[src/rtl/delay_scheduler.sv]
// Round-robin arbiter that shares one delay unit among NUM_REQ requesters,
// launching each granted run, waiting for done (or a watchdog abort) and acking the owner.
module delay_scheduler #(
    parameter int unsigned NUM_REQ       = 4,
    parameter int unsigned COUNTER_WIDTH = 10,
    parameter int unsigned TIMEOUT_SLACK = 8
) (
    input  logic                             clk,
    input  logic                             rst,
    input  logic [NUM_REQ-1:0]               req,
    input  logic [NUM_REQ*COUNTER_WIDTH-1:0] req_max,
    output logic [NUM_REQ-1:0]               grant,
    output logic [NUM_REQ-1:0]               ack,
    output logic                             err,
    output logic                             busy,
    output logic                             dly_start,
    output logic [COUNTER_WIDTH-1:0]         dly_max,
    input  logic                             dly_done
);

    localparam int unsigned IDX_W = (NUM_REQ > 1) ? $clog2(NUM_REQ) : 1;
    localparam int unsigned WD_W  = COUNTER_WIDTH + 1;

    typedef enum logic [1:0] {
        IDLE    = 2'd0,
        LAUNCH  = 2'd1,
        WAIT    = 2'd2,
        RELEASE = 2'd3
    } state_t;

    state_t            state;
    logic [IDX_W-1:0]  idx;
    logic [IDX_W-1:0]  ptr;
    logic [WD_W-1:0]   watchdog;

    logic              win_found_c;
    logic [IDX_W-1:0]  win_idx_c;
    logic [WD_W-1:0]   limit_c;
    logic              timeout_c;
    logic              done_c;

    // Rotating priority search starting just after the last owner.
    always_comb begin
        win_found_c = 1'b0;
        win_idx_c   = ptr;
        for (int k = 1; k <= int'(NUM_REQ); k++) begin
            int cand;
            cand = int'(ptr) + k;
            if (cand >= int'(NUM_REQ)) begin
                cand = cand - int'(NUM_REQ);
            end
            if (!win_found_c && req[cand]) begin
                win_found_c = 1'b1;
                win_idx_c   = IDX_W'(cand);
            end
        end
    end

    // Limit is formed one bit wider than the count so max + slack never wraps.
    always_comb begin
        limit_c   = {1'b0, dly_max} + WD_W'(TIMEOUT_SLACK);
        timeout_c = (watchdog == limit_c);
        // A done seen in the first WAIT cycle may be left over from the previous run.
        done_c    = dly_done && (watchdog != '0);
    end

    always_ff @(posedge clk or negedge rst) begin
        if (!rst) begin
            state     <= IDLE;
            idx       <= '0;
            ptr       <= IDX_W'(NUM_REQ - 1);
            watchdog  <= '0;
            grant     <= '0;
            ack       <= '0;
            err       <= 1'b0;
            busy      <= 1'b0;
            dly_start <= 1'b0;
            dly_max   <= '0;
        end else begin
            case (state)
                IDLE: begin
                    if (win_found_c) begin
                        idx       <= win_idx_c;
                        dly_max   <= req_max[win_idx_c*COUNTER_WIDTH +: COUNTER_WIDTH];
                        grant     <= NUM_REQ'(1) << win_idx_c;
                        dly_start <= 1'b1;
                        busy      <= 1'b1;
                        state     <= LAUNCH;
                    end
                end
                LAUNCH: begin
                    dly_start <= 1'b0;
                    watchdog  <= '0;
                    state     <= WAIT;
                end
                WAIT: begin
                    watchdog <= watchdog + WD_W'(1);
                    if (done_c) begin
                        ack   <= grant;
                        err   <= 1'b0;
                        state <= RELEASE;
                    end else if (timeout_c) begin
                        ack   <= grant;
                        err   <= 1'b1;
                        state <= RELEASE;
                    end
                end
                RELEASE: begin
                    ack   <= '0;
                    err   <= 1'b0;
                    grant <= '0;
                    busy  <= 1'b0;
                    ptr   <= idx;
                    state <= IDLE;
                end
                default: begin
                    state <= IDLE;
                end
            endcase
        end
    end

endmodule

[config.mk]
export PLATFORM = asap7
export DESIGN_NAME = delay_scheduler
export DESIGN_NICKNAME = d
export VERILOG_FILES = /design/src/rtl/delay_scheduler.sv
export SDC_FILE = /design/constraint.sdc
export NUM_CORES = 1
export LEC_CHECK = 0
export ABC_AREA = 1
export BUFFER_PORTS_ARGS = -buffer_cell BUFx2_ASAP7_75t_R
export CORE_ASPECT_RATIO = 1.2
export CORE_MARGIN = 1.2
export CORE_UTILIZATION = 55
export CORNER = TC
export DETAILED_ROUTE_END_ITERATION = 7
export GPL_TIMING_DRIVEN = 0
export HOLD_SLACK_MARGIN = 2.0
export PLACE_DENSITY = 0.86
export REMOVE_ABC_BUFFERS = 1
export SYNTH_ARGS = -nofsm -noshare
export SYNTH_HDL_FRONTEND = slang
export SYNTH_SLANG_ARGS = --single-unit
[constraint.sdc]
# times in ps, capacitances in fF
create_clock -name clk -period 640 [get_ports clk]
set_clock_uncertainty 5 [all_clocks]
set_input_delay 96 -clock clk [delete_from_list [all_inputs] [get_ports clk]]
set_output_delay 96 -clock clk [all_outputs]
set_load 1 [all_outputs]
==> results.toml, run 1 <==
[outcome]
status = "finished clean"

[timing]
finalHoldViolCount = 0
fin_setup_tns_ps = 0
slew_violations = 0
fin_worst_hold_slack_ps = 51.5
rsz0062_at_grt = "no"
post-route-period-util_pct = 84.7
tightest_slew_ps = 254
slew_headroom_pct = 20.8
fmax_mhz = 1850
setup_viol = 0
period_needed_ps = 542

[synth]
syn_inst = 368
avgSynthCellArea_um2 = 0.126
synth_cell_types = 31
synth_seq_cells = 38
synth_seq_area_share_pct = 31.0
yosys_warnings = 1
synthesis.area_um2 = 46.5

[grt]
grt_pass1_wl_um = 1450
track_usage_pct = 8.29
overflow = 0
grt_max_degree = 39
grt_pass1_vias = 3339

[floorplan]
pin_count = 68
initial_core_util_pct = 57.5
num_rows = 36
die_h_um = 12.5
core_area_um2 = 80.8
dieArea_um2 = 135
die_width_um = 10.8

[setup_path]
worst-endpoint-arrival_ps = 571
crit_required_ps = 669
worstSetupPathType = "flop to flop"
end_kind = "flop"
rrSetupSlack_ps = 98
timing.rr.end = "dly_max[9]"
worstRegToRegCells = 9
setup.worst_path.start_class = "flop"
r2r_start = "ptr[0]"
worstPathMaxFanout = 21

[detailed_routing]
wl_um = 862
drtIter0Drc = 44
routedWlPerCell_um = 1.60
routed.top_layer = "M5"
drcViolationCount = 0
drt_pre_antenna_iters = 4
via_count = 3331
postRouteAntennaNets = 0
m2Wirelength_um = 273
wl_m3_um = 462
vias_per_cell = 6.18
wl_m4_um = 80

[hold_path]
min_from = "err"
hold_depth = 1
worst_hold_path.endpoint = "err"
hp-class = "flop to flop"

[layout]
fin_nets = 513
area_growth_pct = 17.9
fin_cells = 539
drive_gt1_share_pct = 29.6
fin_util_pct = 67.8
insertedDiodeCount = 0

[clock_network]
numCtsBuffers = 5
cts_hold_buf = 0
clockBufferDepth = 2
postCtsSetupRepairBufs = 0
ctsHtreeMaxLevel = 2
cts_tree = "built"
cts.reportedPaths.clkPinSlew_ps = 35
clock_latency_ps = 53
clockRootBuffer = "BUFx2"
cts_resized = 0
clkSinkCount = 38

[job]
max_cap_viol_count = 0

[power_and_ir_drop]
p_per_area_nw_per_um2 = 12000
power_uw = 658
leakagePower_nw = 36.4
max-vdd-ir-drop_mv = 4.07

[place]
dp_cells = 531
port_buffers = 67
gp_congestion = 0.603
hpwl_um = 722
-- sequential cells by signal (all words and copies together), names as in the netlist --
register and cells:
watchdog 11, busy 1, ptr 2, dly_max 10, state 2, grant 4
err 1, dly_start 1, ack 4, idx 2
-- worst max-delay path, stage by stage, from the launching register on --
cell and delay, ps:
DFFASRHQNx1 110, INVx3 35, NAND2x1 25, NAND2x1 19
NAND2x1 29, AOI211x1 124, NOR2x1 100, AND2x2 42
OAI21x1 12, OAI21x1 16
-- report_power, final --
| part | leakage (nW) | total, mW | switching (mW) | internal, mW |
|---|---|---|---|---|
| Combinational | 29.3 | 0.485 | 0.298 | 0.187 |
| Clock | 0.955 | 0.0439 | 0.0227 | 0.0212 |
| Sequential | 6.11 | 0.128 | 0.0308 | 0.0977 |
| Total | 36.4 | 0.658 | 0.352 | 0.306 |
-- cell families (layout without fill, tap and decap cells) --
group,after synthesis,after routing,share of synthesized area (%)
buf+inv,69,131,7.81
other cells,1,38,0.0941
simple gates,135,135,29.1
compound gates,112,112,27.5
flops,38,38,31.0
xor+xnor,13,13,4.49
-- metrics by stage --
step	area (µm²)	setup slack (ps)
final	54.8	98.1
after global routing	54.8	66.1
after CTS	54.8	93.2
after detailed placement	54.0	100
after global placement	54.0	106
after floorplan	47.0	161
-- metal layers --
metal	up-vias	track usage, %
M4	44	3.01
M6	0	0
M3	176	18.6
M1	1344	-
M5	0	2.87
M2	1767	15.6
M7	-	0
-- Yosys cell counts --
library cell / count / share of area, %
AND2x2: 25 / 4.7
AND2x4: 1 / 0.31
AND3x1: 6 / 1.1
AND4x1: 3 / 0.66
AO21x1: 15 / 2.8
AO22x1: 1 / 0.28
AO22x2: 3 / 0.94
AOI211x1: 3 / 1.1
AOI21x1: 23 / 5.8
BUFx2: 8 / 1.3
BUFx3: 3 / 0.56
BUFx4f: 1 / 0.25
BUFx6f: 1 / 0.31
DFFASRHQNx1: 38 / 31
INVx1: 53 / 5.0
INVx2: 1 / 0.13
INVx3: 2 / 0.31
NAND2x1: 38 / 7.2
NAND2x2: 3 / 0.94
NAND3x1: 6 / 2.1
NOR2x1: 37 / 7.0
NOR2x2: 2 / 0.63
NOR3x1: 12 / 4.1
OA21x2: 12 / 2.6
OA22x2: 1 / 0.31
OAI21x1: 53 / 13
OAI22x1: 1 / 0.31
OR3x1: 2 / 0.38
TIEHIx1: 1 / 0.094
XNOR2x2: 4 / 1.4
XOR2x2: 9 / 3.1
-- how the worst max path moves through the flow --
stage	start	endpoint	slack (ps)	cells after the start
2_1_floorplan	ptr[0]	dly_max[0]	161	9
5_1_grt	ptr[0]	dly_max[9]	66	9
3_3_place_gp	ptr[0]	dly_max[1]	106	9
6_report	ptr[0]	dly_max[9]	98	9
4_1_cts	ptr[0]	dly_max[9]	93	9
3_5_place_dp	ptr[0]	dly_max[1]	100	9
-- layout by cell type, fill, tap and decap left out --
cell / n
BUFx2: 73
INVx1: 53
OAI21x1: 53
NAND2x1: 38
DFFASRHQNx1: 38
TIEHIx1: 38
NOR2x1: 37
AND2x2: 25
AOI21x1: 23
AO21x1: 15
OA21x2: 12
NOR3x1: 12
XOR2x2: 9
NAND3x1: 6
AND3x1: 6
XNOR2x2: 4
AND4x1: 3
AOI211x1: 3
NAND2x2: 3
AO22x2: 3
INVx3: 2
OR3x1: 2
NOR2x2: 2
INVx2: 1
AO22x1: 1
OAI22x1: 1
AND2x4: 1
OA22x2: 1
BUFx10: 1
BUFx8: 1
-- area by class of cell --
cell class	instances	area [µm²]
inverter	56	2.52
sequential	38	14.4
tap	72	2.10
timing repair buffer	67	4.88
fill	421	26.1
clock buffer	8	0.816
multi-input combinational	260	28.4
tie	38	1.66
(Power assumes the default switching activity.)
==> run 2, diff against run 1 <==
clock period = 550 ps   (was 640 ps; I/O delays follow)
==> run 2 against run 1 <==
  * Core utilization up 0.22 points
  * Non-clock buffer count is the same
  * Power up 17%
  * Fmax increased by 4.1%
  * Final cell count up 0.19%
  * Global-route usage is the same
  * Sequential power up 17%
  * Wire length is 2.6% higher
==> results.toml, run 2 (synthesis results as in run 1) <==
[outcome]
status = "finished clean"

[place]
gp_congestion = 0.603
hpwl_um = 722
port_buffers = 67

[job]
max_cap_viol_count = 0

[setup_path]
crit_required_ps = 586
end_kind = "flop"
worstRegToRegCells = 9
worstPathMaxFanout = 21
slowest_stage = "DFFASRHQNx1"
rrSetupSlack_ps = 29
critical_path.cell_chain = "INVx3, AND2x2, OAI21x1, NAND2x2, INVx3, AOI21x1, NOR2x1, NOR2x1, AO22x2"
critPathMaxStageDelay_ps = 109
worstSetupPathType = "flop to flop"
setup.worst_path.start_class = "flop"
r2r_start = "ptr[0]"
timing.rr.end = "grant[2]"
worst-endpoint-arrival_ps = 557

[detailed_routing]
drt_pre_antenna_iters = 4
wl_um = 884
postRouteAntennaNets = 0
routedWlPerCell_um = 1.64
wl_m3_um = 480
vias_per_cell = 6.22
drtIter0Drc = 45
wl_m4_um = 83
drcViolationCount = 0
via_count = 3357
m2Wirelength_um = 273

[timing]
slew_violations = 0
fin_setup_tns_ps = 0
rsz0062_at_grt = "no"
post-route-period-util_pct = 94.7
period_needed_ps = 521
finalHoldViolCount = 0
setup_viol = 0
tightest_slew_ps = 193
fmax_mhz = 1920
slew_headroom_pct = 39.7

[clock_network]
ctsHtreeMaxLevel = 2
cts_resized = 0
numCtsBuffers = 5
cts.reportedPaths.clkPinSlew_ps = 36
cts_hold_buf = 0
cts_tree = "built"
clock_latency_ps = 53
postCtsSetupRepairBufs = 0
clockRootBuffer = "BUFx2"
clockBufferDepth = 2
clkSinkCount = 38

[layout]
drive_gt1_share_pct = 29.5
fin_util_pct = 68.0
insertedDiodeCount = 0
top_register = "watchdog"
fin_nets = 514
final_common_cell = "BUFx2"
largest_register_ff_count = 11
area_growth_pct = 18.3
layout_common_cells = "BUFx2, INVx1, OAI21x1"
reg_top3 = "watchdog: 11 flops, dly_max: 10 flops"

[power_and_ir_drop]
p_per_area_nw_per_um2 = 14000
pwr-share-comb_pct = 73.9
switching_share_pct = 53.8
p_sw_uw = 413
pwr-share-seq_pct = 19.5
p_int_uw = 355
power_frac_clock_pct = 6.6
leakagePower_nw = 36.4
power_uw = 768
max-vdd-ir-drop_mv = 4.73

[grt]
grt_max_degree = 39
track_usage_pct = 8.29
grt_pass1_vias = 3339
grt_pass1_wl_um = 1450
overflow = 0

[hold_path]
hp-class = "primary input to asynchronous set/reset pin"

[floorplan]
core_area_um2 = 80.8
die_width_um = 10.8
die_h_um = 12.5
initial_core_util_pct = 57.5
dieArea_um2 = 135
num_rows = 36
pin_count = 68
## run 2: worst max path at each step
stage / from / end / slack (ps) / cells past startpoint
final: ptr[0] / grant[2] / 29 / 9
after global routing: ptr[0] / grant[2] / 5 / 9
after CTS: ptr[0] / dly_max[9] / 3 / 9
after detailed placement: ptr[0] / dly_max[1] / 10 / 9
after global placement: ptr[0] / dly_max[1] / 16 / 9
after floorplan: ptr[0] / dly_max[0] / 71 / 9
## run 2: routing by layer
layer  part of all wire (%)  global-route usage, %
M6                        0                      0
M7                        0                      0
M4                      9.4                   3.01
M5                      5.1                   2.87
M2                       31                   15.6
M3                       54                   18.6
## run 2: final cells by class
| cell class | count | area [µm²] |
|---|---|---|
| multi-input combinational | 261 | 28.6 |
| clock buffer | 8 | 0.816 |
| inverter | 56 | 2.52 |
| tie | 38 | 1.66 |
| fill | 418 | 25.9 |
| tap | 72 | 2.10 |
| timing repair buffer | 67 | 4.88 |
| sequential | 38 | 14.4 |
## run 2: critical path: cells and delay by family (launching register included)
| family | cells | cell delay, ps |
|---|---|---|
| flops | 1 | 109 |
| simple gates | 4 | 190 |
| compound gates | 3 | 137 |
| buf+inv | 2 | 60 |
## run 2: power by group through the flow
stage | logic [mW] | registers (mW) | clock network [mW]
after floorplan | 0.489 | 0.148 | 0
after detailed placement | 0.566 | 0.152 | 0
after CTS | 0.568 | 0.150 | 0.0514
after global routing | 0.597 | 0.152 | 0.0536
after global placement | 0.558 | 0.151 | 0
final | 0.568 | 0.150 | 0.0510
## run 2: stage by stage
stage                     cell area (µm²)  instances  hold slack, ps  setup WS (ps)
after floorplan                      47.0        392            49.8           70.8
after global placement               54.0        531            51.5           16.3
after detailed placement             54.0        531            54.2           10.1
after CTS                            54.8        539            51.5           3.24
after global routing                 55.0        540            53.5           5.16
final                                55.0        540            50.4           29.4
==> run 3, diff against run 2 <==
CORE_UTILIZATION = 57   (was 55)
GPL_ROUTABILITY_DRIVEN = 0   (was unset)
PLACE_DENSITY = 0.89   (was 0.86)
==> run 3 against run 2 <==
  * Combinational power increased by 0.7%
  * Sequential power about the same
  * Core utilization increased by 1.3 points
  * Count of clock-buffer cells in the layout decreased by 2
  * Global-route usage increased by 0.25 points
  * Critical path depth unchanged
  * Sequential cell count unchanged
  * Clock power decreased by 12%
  * Setup slack improved by 15 ps
  * First-iteration DRC count increased by 62%
  * Power decreased by 0.26%
  * Critical path type unchanged
  * Largest cell class unchanged
==> results.toml, run 3 (synthesis results as in run 1) <==
[detailed_routing]
wl_m4_um = 78
postRouteAntennaNets = 0
drtIter0Drc = 73
drt_pre_antenna_iters = 3
m2Wirelength_um = 280
vias_per_cell = 6.23
routedWlPerCell_um = 1.62
wl_m3_um = 476
drcViolationCount = 0
wl_um = 874
via_count = 3363

[clock_network]
ctsHtreeMaxLevel = 2
cts.reportedPaths.clkPinSlew_ps = 37
clock_latency_ps = 55
cts_tree = "built"
clkSinkCount = 38
clockRootBuffer = "BUFx2"
cts_hold_buf = 0
clockBufferDepth = 2
numCtsBuffers = 5

[setup_path]
end_kind = "flop"
worstSetupPathType = "flop to flop"
critical_path.cell_chain = "INVx3, AND2x2, OAI21x1, NAND2x2, INVx3, AOI21x1, NOR2x2, NOR2x1, AO22x2"
path_delay_family = "simple AND/OR/NAND/NOR gates"
timing.rr.end = "grant[2]"
r2r_start = "ptr[0]"
critPathMaxStageDelay_ps = 109
worstRegToRegCells = 9
setup.worst_path.start_class = "flop"
crit_path_frequent_cell = "INVx3"
rrSetupSlack_ps = 45
path_buf_inv = 2
worst-endpoint-arrival_ps = 540
slowest_stage = "DFFASRHQNx1"
worstPathMaxFanout = 21
crit_required_ps = 584

[layout]
fin_nets = 514
fin_area_um2 = 54.9
regArea_um2 = 14.4
drive_gt1_share_pct = 29.7
insertedDiodeCount = 0
final_common_cell = "BUFx2"
fin_cells = 540
area_growth_pct = 18.1
fill_cells = 428
reg_top3 = "watchdog: 11 flops, dly_max: 10 flops"
fin_util_pct = 69.2
top_register = "watchdog"
layout_common_cells = "BUFx2, INVx1, OAI21x1"
largest_register_ff_count = 11
multi_input_area_um2 = 28.6

[power_and_ir_drop]
max-vdd-ir-drop_mv = 5.22
power_uw = 766
leakagePower_nw = 36.2
p_per_area_nw_per_um2 = 14000

[place]
port_buffers = 67
hpwl_um = 712
pre_cts_slack_ps = 0.558
postPlaceCellArea_um2 = 54.0
dp_cells = 531

[floorplan]
die_width_um = 10.6
num_rows = 36
die_h_um = 12.3
core_area_um2 = 79.3
dieArea_um2 = 131
pin_count = 68
initial_core_util_pct = 58.6

[job]
max_cap_viol_count = 0

[grt]
overflow = 0
grt_max_degree = 39
track_usage_pct = 8.54
grt_pass1_wl_um = 1470
grt_pass1_vias = 3372

[timing]
layout_setup_ws_ps = 44.7
finalHoldViolCount = 0
post-route-period-util_pct = 91.9
fin_setup_tns_ps = 0
slew_headroom_pct = 35.6
rsz0062_at_grt = "no"
tightest_slew_ps = 206
period_needed_ps = 505
setup_viol = 0
fmax_mhz = 1980
slew_violations = 0
fin_worst_hold_slack_ps = 48.0

[hold_path]
hp-class = "primary input to asynchronous set/reset pin"

[outcome]
status = "finished clean"
-- run 3: per-layer routing --
metal / vias up / part of all wire, % / global-route usage (%)
M1: 1349 / - / -
M5: 0 / 4.5 / 2.88
M4: 41 / 8.9 / 2.65
M7: - / 0 / 0
M2: 1795 / 32 / 16.7
M6: 0 / 0 / 0
M3: 178 / 54 / 19.0
-- run 3: where the power goes --
part	total [mW]	switching [mW]	leakage, nW	internal, mW
registers	0.149	0.0356	6.11	0.114
clock network	0.0451	0.0282	0.733	0.0168
logic	0.572	0.354	29.4	0.218
total	0.766	0.418	36.2	0.348
-- run 3: worst max-delay path by stage --
stage,startpoint,end,slack [ps],depth (start not counted)
final,ptr[0],grant[2],45,9
after global routing,ptr[0],grant[2],21,9
after CTS,ptr[0],grant[2],17,9
after detailed placement,ptr[0],dly_max[3],0.6,9
after global placement,ptr[0],dly_max[3],7,9
after floorplan,ptr[0],dly_max[0],71,9
-- run 3: cell type report --
class                      count  area share [%]
multi-input combinational    261            52.2
sequential                    38            26.2
timing repair buffer          67            8.90
inverter                      56            4.60
tap                           72            3.83
tie                           38            3.03
clock buffer                   6           0.983
clock inverter                 2           0.266
-- run 3: worst register-to-register path, stage delays in order, from the launching register on --
cell         delay, ps
DFFASRHQNx1        109
INVx3               44
AND2x2              34
OAI21x1             18
NAND2x2             31
INVx3               19
AOI21x1             91
NOR2x2              76
NOR2x1              35
AO22x2              30
-- run 3: repair_timing --
action,4_1_cts,5_1_grt
setup buffers,0,0
gates resized for setup,0,1
endpoints found under the setup margin,10,3
pin swaps,1,0
cloned,1,0
